--- src/rtl/joystick_input_ctrl_pkg.sv ---
// joystick_pkg: shared selection encodings and debounce defaults for the joystick front end
package joystick_pkg;
  localparam logic SEL_CONTINUE = 1'b0;
  localparam logic SEL_RESTART = 1'b1;
  localparam int DEBOUNCE_DEFAULT = 250000;
  localparam int CNT_W_DEFAULT = 18;
endpackage

--- src/rtl/joystick_input_ctrl_if.sv ---
// joystick_input_ctrl_if: raw joystick lines in, conditioned enter/value and debounced levels out
interface joystick_input_ctrl_if;
  logic btn_raw;
  logic up_raw;
  logic down_raw;
  logic menu_active;
  logic enter;
  logic value;
  logic btn_level;
  logic up_level;
  logic down_level;
  modport master (
    output btn_raw, up_raw, down_raw, menu_active,
    input  enter, value, btn_level, up_level, down_level
  );
  modport slave (
    input  btn_raw, up_raw, down_raw, menu_active,
    output enter, value, btn_level, up_level, down_level
  );
endinterface

--- src/rtl/joystick_input_ctrl_debouncer.sv ---
// input_debouncer: 2-FF synchroniser, polarity normalisation and counter debounce of one raw line
module input_debouncer
  import joystick_pkg::*;
#(
  parameter int DEBOUNCE_CYCLES = DEBOUNCE_DEFAULT,
  parameter int CNT_W = CNT_W_DEFAULT,
  parameter bit ACTIVE_LOW = 1'b1
) (
  input  logic clock,
  input  logic reset,
  input  logic raw,
  output logic stable,
  output logic press_pulse
);
  localparam logic IDLE = ACTIVE_LOW ? 1'b1 : 1'b0;
  logic [1:0] sync_ff;
  logic [CNT_W-1:0] cnt;
  logic pressed;
  logic done;
  assign pressed = sync_ff[1] ^ IDLE;
  assign done = (pressed != stable) && (cnt == CNT_W'(DEBOUNCE_CYCLES - 1));
  // press_pulse is raised on the same edge the new pressed level is accepted
  always_ff @(posedge clock or negedge reset)
    if (!reset) begin
      sync_ff <= {IDLE, IDLE};
      cnt <= '0;
      stable <= 1'b0;
      press_pulse <= 1'b0;
    end else begin
      sync_ff <= {sync_ff[0], raw};
      cnt <= (pressed == stable || done) ? '0 : cnt + 1'b1;
      stable <= done ? pressed : stable;
      press_pulse <= done & pressed;
    end
endmodule

--- src/rtl/joystick_input_ctrl.sv ---
// joystick_input_ctrl: debounces btn/up/down and produces the enter pulse and Pause Menu selection
module joystick_input_ctrl
  import joystick_pkg::*;
#(
  parameter int DEBOUNCE_CYCLES = DEBOUNCE_DEFAULT,
  parameter int CNT_W = CNT_W_DEFAULT,
  parameter bit ACTIVE_LOW = 1'b1
) (
  input logic clock,
  input logic reset,
  joystick_input_ctrl_if.slave js
);
  logic btn_press, up_press, down_press;
  logic enter_q, value_q;
  input_debouncer #(.DEBOUNCE_CYCLES(DEBOUNCE_CYCLES), .CNT_W(CNT_W), .ACTIVE_LOW(ACTIVE_LOW)) u_btn (
    .clock(clock), .reset(reset), .raw(js.btn_raw), .stable(js.btn_level), .press_pulse(btn_press)
  );
  input_debouncer #(.DEBOUNCE_CYCLES(DEBOUNCE_CYCLES), .CNT_W(CNT_W), .ACTIVE_LOW(ACTIVE_LOW)) u_up (
    .clock(clock), .reset(reset), .raw(js.up_raw), .stable(js.up_level), .press_pulse(up_press)
  );
  input_debouncer #(.DEBOUNCE_CYCLES(DEBOUNCE_CYCLES), .CNT_W(CNT_W), .ACTIVE_LOW(ACTIVE_LOW)) u_down (
    .clock(clock), .reset(reset), .raw(js.down_raw), .stable(js.down_level), .press_pulse(down_press)
  );
  // a button press freezes the selection so the FSM samples a stable value with enter
  always_ff @(posedge clock or negedge reset)
    if (!reset) begin
      enter_q <= 1'b0;
      value_q <= SEL_CONTINUE;
    end else begin
      enter_q <= btn_press;
      value_q <= !js.menu_active ? SEL_CONTINUE :
                 (btn_press || (up_press && down_press)) ? value_q :
                 up_press ? SEL_CONTINUE :
                 down_press ? SEL_RESTART : value_q;
    end
  assign js.enter = enter_q;
  assign js.value = value_q;
endmodule

--- src/flat_wrapper.sv ---
// flat-port wrapper written by rule: the top's interface ports become plain ports
module joystick_input_ctrl_flat import joystick_pkg::*;
#(
  parameter int DEBOUNCE_CYCLES = DEBOUNCE_DEFAULT,
  parameter int CNT_W = CNT_W_DEFAULT,
  parameter bit ACTIVE_LOW = 1'b1
)
  (clock, reset, js_btn_raw, js_up_raw, js_down_raw, js_menu_active, js_enter, js_value, js_btn_level, js_up_level, js_down_level);
  joystick_input_ctrl_if js_i ();
  input logic clock;
  input logic reset;
  input wire logic [$bits(js_i.btn_raw)-1:0] js_btn_raw;
  input wire logic [$bits(js_i.up_raw)-1:0] js_up_raw;
  input wire logic [$bits(js_i.down_raw)-1:0] js_down_raw;
  input wire logic [$bits(js_i.menu_active)-1:0] js_menu_active;
  output wire logic [$bits(js_i.enter)-1:0] js_enter;
  output wire logic [$bits(js_i.value)-1:0] js_value;
  output wire logic [$bits(js_i.btn_level)-1:0] js_btn_level;
  output wire logic [$bits(js_i.up_level)-1:0] js_up_level;
  output wire logic [$bits(js_i.down_level)-1:0] js_down_level;
  assign js_i.btn_raw = js_btn_raw;
  assign js_i.up_raw = js_up_raw;
  assign js_i.down_raw = js_down_raw;
  assign js_i.menu_active = js_menu_active;
  assign js_enter = js_i.enter;
  assign js_value = js_i.value;
  assign js_btn_level = js_i.btn_level;
  assign js_up_level = js_i.up_level;
  assign js_down_level = js_i.down_level;
  joystick_input_ctrl #(.DEBOUNCE_CYCLES(DEBOUNCE_CYCLES), .CNT_W(CNT_W), .ACTIVE_LOW(ACTIVE_LOW)) u_core (.clock(clock), .reset(reset), .js(js_i));
endmodule
--- config.mk ---
export PLATFORM = asap7
export DESIGN_NAME = joystick_input_ctrl_flat
export DESIGN_NICKNAME = d
export VERILOG_FILES = /design/src/rtl/joystick_input_ctrl_pkg.sv /design/src/rtl/joystick_input_ctrl_if.sv /design/src/rtl/joystick_input_ctrl_debouncer.sv /design/src/rtl/joystick_input_ctrl.sv /design/src/flat_wrapper.sv
export SDC_FILE = /design/constraint.sdc
export NUM_CORES = 1
export LEC_CHECK = 0
export ABC_AREA = 1
export ABC_CLOCK_PERIOD_IN_PS = 880
export BUFFER_PORTS_ARGS = -buffer_cell BUFx2_ASAP7_75t_R
export CORE_ASPECT_RATIO = 1.5
export CORE_MARGIN = 1
export CORE_UTILIZATION = 35
export CORNER = WC
export DETAILED_ROUTE_END_ITERATION = 16
export GPL_TIMING_DRIVEN = 0
export PLACE_DENSITY = 0.64
export SLEW_MARGIN = 10
export SYNTH_ARGS = -nofsm -noshare
export SYNTH_HDL_FRONTEND = slang
export SYNTH_HIERARCHICAL = 1
export SYNTH_MINIMUM_KEEP_SIZE = 0
export SYNTH_SLANG_ARGS = --single-unit
--- constraint.sdc ---
# times in ps, capacitances in fF
create_clock -name clock -period 880 [get_ports clock]
set_input_delay 176 -clock clock [delete_from_list [all_inputs] [get_ports clock]]
set_output_delay 176 -clock clock [all_outputs]
set_load 3 [all_outputs]
==> summary.txt <==
Run status
  • Outcome: finished, final reports clean

Route
  • Final WL: 933 um
  • DRT iter0 DRCs: 73
  • 1st-pass router iterations: 2
  • DR vias/cell: around 5.4
  • Routed len/inst: ~1.4 um
  • M3 wire len: 524 um
  • DRC viols: 0
  • M4 wire length: 32 um
  • Vias: about 3500
  • Post-route M2 wirelength: 359 um
  • Final ANT Viol Nets: 0

Die
  • Cell row count: 60
  • Die Width: 13 um
  • Io pins: 11
  • Die area: approximately 240 sq um
  • Initial core utilization: between 30% and 40%
  • Core Area: 177.6 sq um
  • Chip Height: 18.50 um

Yosys
  • Cell variety after synth: 21
  • Synth Cell Area: 63.53 sq um
  • Mean Syn Cell Area: approximately 0.14 sq um
  • Most common cell in the synthesized netlist: NOR2x1
  • Top-area cell type share of the netlist area: 40.58%
  • Seq/Total Area, Yosys: 40.58%
  • Synthesis-stage register bit count: 68
  • Main synth FF type: DFFASRHQNx1
  • Post-Syn Instances: 442
  • Post-synth top cells: 90 x NOR2x1, 68 x DFFASRHQNx1, 62 x NAND2x1, 59 x INVx1, 27 x XOR2x2
  • Dominant cell type by area after synthesis: DFFASRHQNx1
  • Post-synthesis async set-or-reset flop share: 100.0%
  • Synthesis Warnings: 36
  • Largest cells by area after synthesis: DFFASRHQNx1 41%, NOR2x1 12%, NAND2x1 8.5%

Critical path
  • CP Cell Sequence: INVx1 -> BUFx2
  • CP Capture Type: output pin
  • CP Class: reg2out
  • Startpoint types: flip-flop
  • Critical Path Start: u_core/u_btn/stable
  • Reg2Reg Depth: 7
  • CP endpoint: js_btn_level
  • Crit Path Max Fanout: 2
  • Max stage delay cell, worst path: DFFASRHQNx1
  • Reg-to-reg critical path startpoint: u_core/u_up/cnt[0]
  • R2R Setup Slk: around 450 ps
  • CP arrival: approximately 280 ps
  • CP required: 704 ps
  • Critical Path Max Stage Delay: 105 ps
  • Reg2reg end: u_core/u_up/cnt[17]

GRT
  • Busiest layer in global routing: M3
  • Total grt overflow: 0
  • Largest net degree at the start of global routing: 32
  • GRT Util Overall: 5.219%
  • First-pass GRT wire length: 1626 um
  • GR Layer Usage M3: 11.30%
  • GRT M4 Usage: 1.298%
  • M2 usage: 11.24%
  • Vias in the first global route: 3566

Layout
  • FILL cells: approximately 850
  • Fraction of layout cells with a size suffix above 1: 19.89%
  • # nets final: 535
  • ANT cells: 0
  • Layout area overhead: 14.71%

Clocking
  • CTS max path bufs: 2
  • Post-CTS setup buffer count: 0
  • Skew-Pair Late Insertion Delay: 92 ps
  • Clock Sinks: 68
  • Clk slew on worst S/H paths: 34 ps
  • Clock root buffer: BUFx4
  • CTS tree: done
  • Hold buffer count at cts: 0
  • Num CTS Buffers: 9
  • H-tree depth: 3
  • Post-cts sizing count: 0

Pwr
  • P_sw: 0.00003312 W
  • VDD IR max: 0.7931 mV
  • Switching Fraction: a little under a third
  • Static leakage: between 600 and 700 nW
  • Internal: 0.00007133 W
  • PwrDens: 1442 nW/um^2
  • Sequential group share of total power: 41.8%
  • Logic pwr share: ~10%
  • Part of the power in the clock network: approximately half
  • Total power: 0.0001051 W

STA
  • Finish-stage setup viols: 0
  • Final Max Tran Viols: 0
  • Slew headroom: 48.18%
  • Final setup margin: 425.9 ps
  • Fin crit share: 51.60%
  • Endpoints failing hold: 0
  • Clock period minus worst slack: 454.1 ps
  • Worst-margin pin slew: about 170 ps
  • TNS Setup: 0 ps
  • Skew final: 7.060 ps
  • Unrepaired setup endpoints after global routing: no
  • Fmax: around 2200 MHz

Flow run
  • Max-Cap Viols: 0

Placed design
  • I/O Buffers: 10
  • Pre-CTS setup slack: 448.2 ps
  • Routability cong.: approximately 0.52
  • DP HPWL: roughly 730 um

Min path
  • HP Class: reg2reg
[cell type report]
| class | count | area, sq um | area share (%) |
|---|---|---|---|
| tie | 68 | 2.974 | 4.082 |
| sequential | 68 | 25.78 | 35.37 |
| multi-input combinational | 302 | 33.80 | 46.38 |
| clock inverter | 3 | 0.2333 | 0.3201 |
| inverter | 62 | 2.770 | 3.802 |
| timing repair buffer | 12 | 1.341 | 1.841 |
| tap | 120 | 3.499 | 4.802 |
| clock buffer | 12 | 1.473 | 2.021 |
| buffer | 6 | 1.006 | 1.381 |
[critical path, delay by kind of cell (launching register included)]
kind,cells,cell delay [ps]
buffers and inverters,2,82
DFF,1,105
[metrics by stage]
step | utilization, % | hold WS [ps] | cells | area (sq um)
2_1_floorplan | - | 67.23 | 506 | 66.32
3_5_place_dp | 40.07 | 68.79 | 638 | 71.17
5_1_grt | 41.03 | 71.54 | 653 | 72.87
4_1_cts | 41.03 | 68.43 | 653 | 72.87
3_3_place_gp | 39.73 | 68.60 | 636 | 70.55
6_report | 41.03 | 68.16 | 653 | 72.87
[worst min-delay path by stage]
stage	startpoint	cells past startpoint	endpoint	slack (ps)
floorplan	u_core/u_btn/sync_ff[0]	1	u_core/u_btn/sync_ff[1]	67
global placement	u_core/u_btn/sync_ff[0]	1	u_core/u_btn/sync_ff[1]	69
detailed placement	u_core/u_btn/sync_ff[0]	1	u_core/u_btn/sync_ff[1]	69
CTS	u_core/u_btn/sync_ff[0]	1	u_core/u_btn/sync_ff[1]	68
global route	js_down_raw	1	u_core/u_down/sync_ff[0]	72
finish	u_core/u_btn/sync_ff[0]	1	u_core/u_btn/sync_ff[1]	68
[metal layers]
layer	part of all wire (%)	up-vias
M6	0	0
M3	56	70
M1	-	1445
M2	38	2017
M5	1.8	0
M7	0	-
M4	3.4	12
[logic make-up (layout without fill, tap and decap cells)]
group                     count (synthesis)  in the layout  synth area share (%)
and+or+nand+nor                         225            225                 36.31
DFF                                      68             68                 40.58
buffers and inverters                    68             95                 5.944
AOI/OAI and AO/OA                        41             41                 7.804
xor gates and xnor gates                 36             36                 9.089
other                                     4             68                0.2754
[registers in the layout, indices dropped and copies added, names as in the netlist, 2 cells and up]
name and count:
u_core/u_up/cnt 18, u_core/u_up/sync_ff 2, u_core/u_btn/sync_ff 2, u_core/u_down/cnt 18, u_core/u_down/sync_ff 2, u_core/u_btn/cnt 18
[layout by cell type, fill, tap and decap left out]
master and n:
BUFx10 1, AND2x2 15, NAND3x1 21, NOR3x1 15
NOR2x1 90, AND3x1 3, INVx1 59, BUFx12f 4
OR2x2 6, BUFx8 2, NAND2x2 6, BUFx4 10
XNOR2x2 9, BUFx2 12, INVx4 1, NOR2x2 7
AOI21x1 13, DFFASRHQNx1 68, INVx3 3, XOR2x2 27
AOI211x1 3, TIEHIx1 68, BUFx16f 1, NAND2x1 62
INVx2 2, OAI21x1 25
[power groups by stage]
stage                     Clock [W]  Sequential [W]  Combinational, W
after detailed placement          0       0.0000452         0.0000103
final                     0.0000509       0.0000439         0.0000103
after floorplan                   0       0.0000450        0.00000736
after global placement            0       0.0000451        0.00000957
after global routing      0.0000539       0.0000439         0.0000110
after CTS                 0.0000517       0.0000439         0.0000103
(Power assumes the default switching activity.)
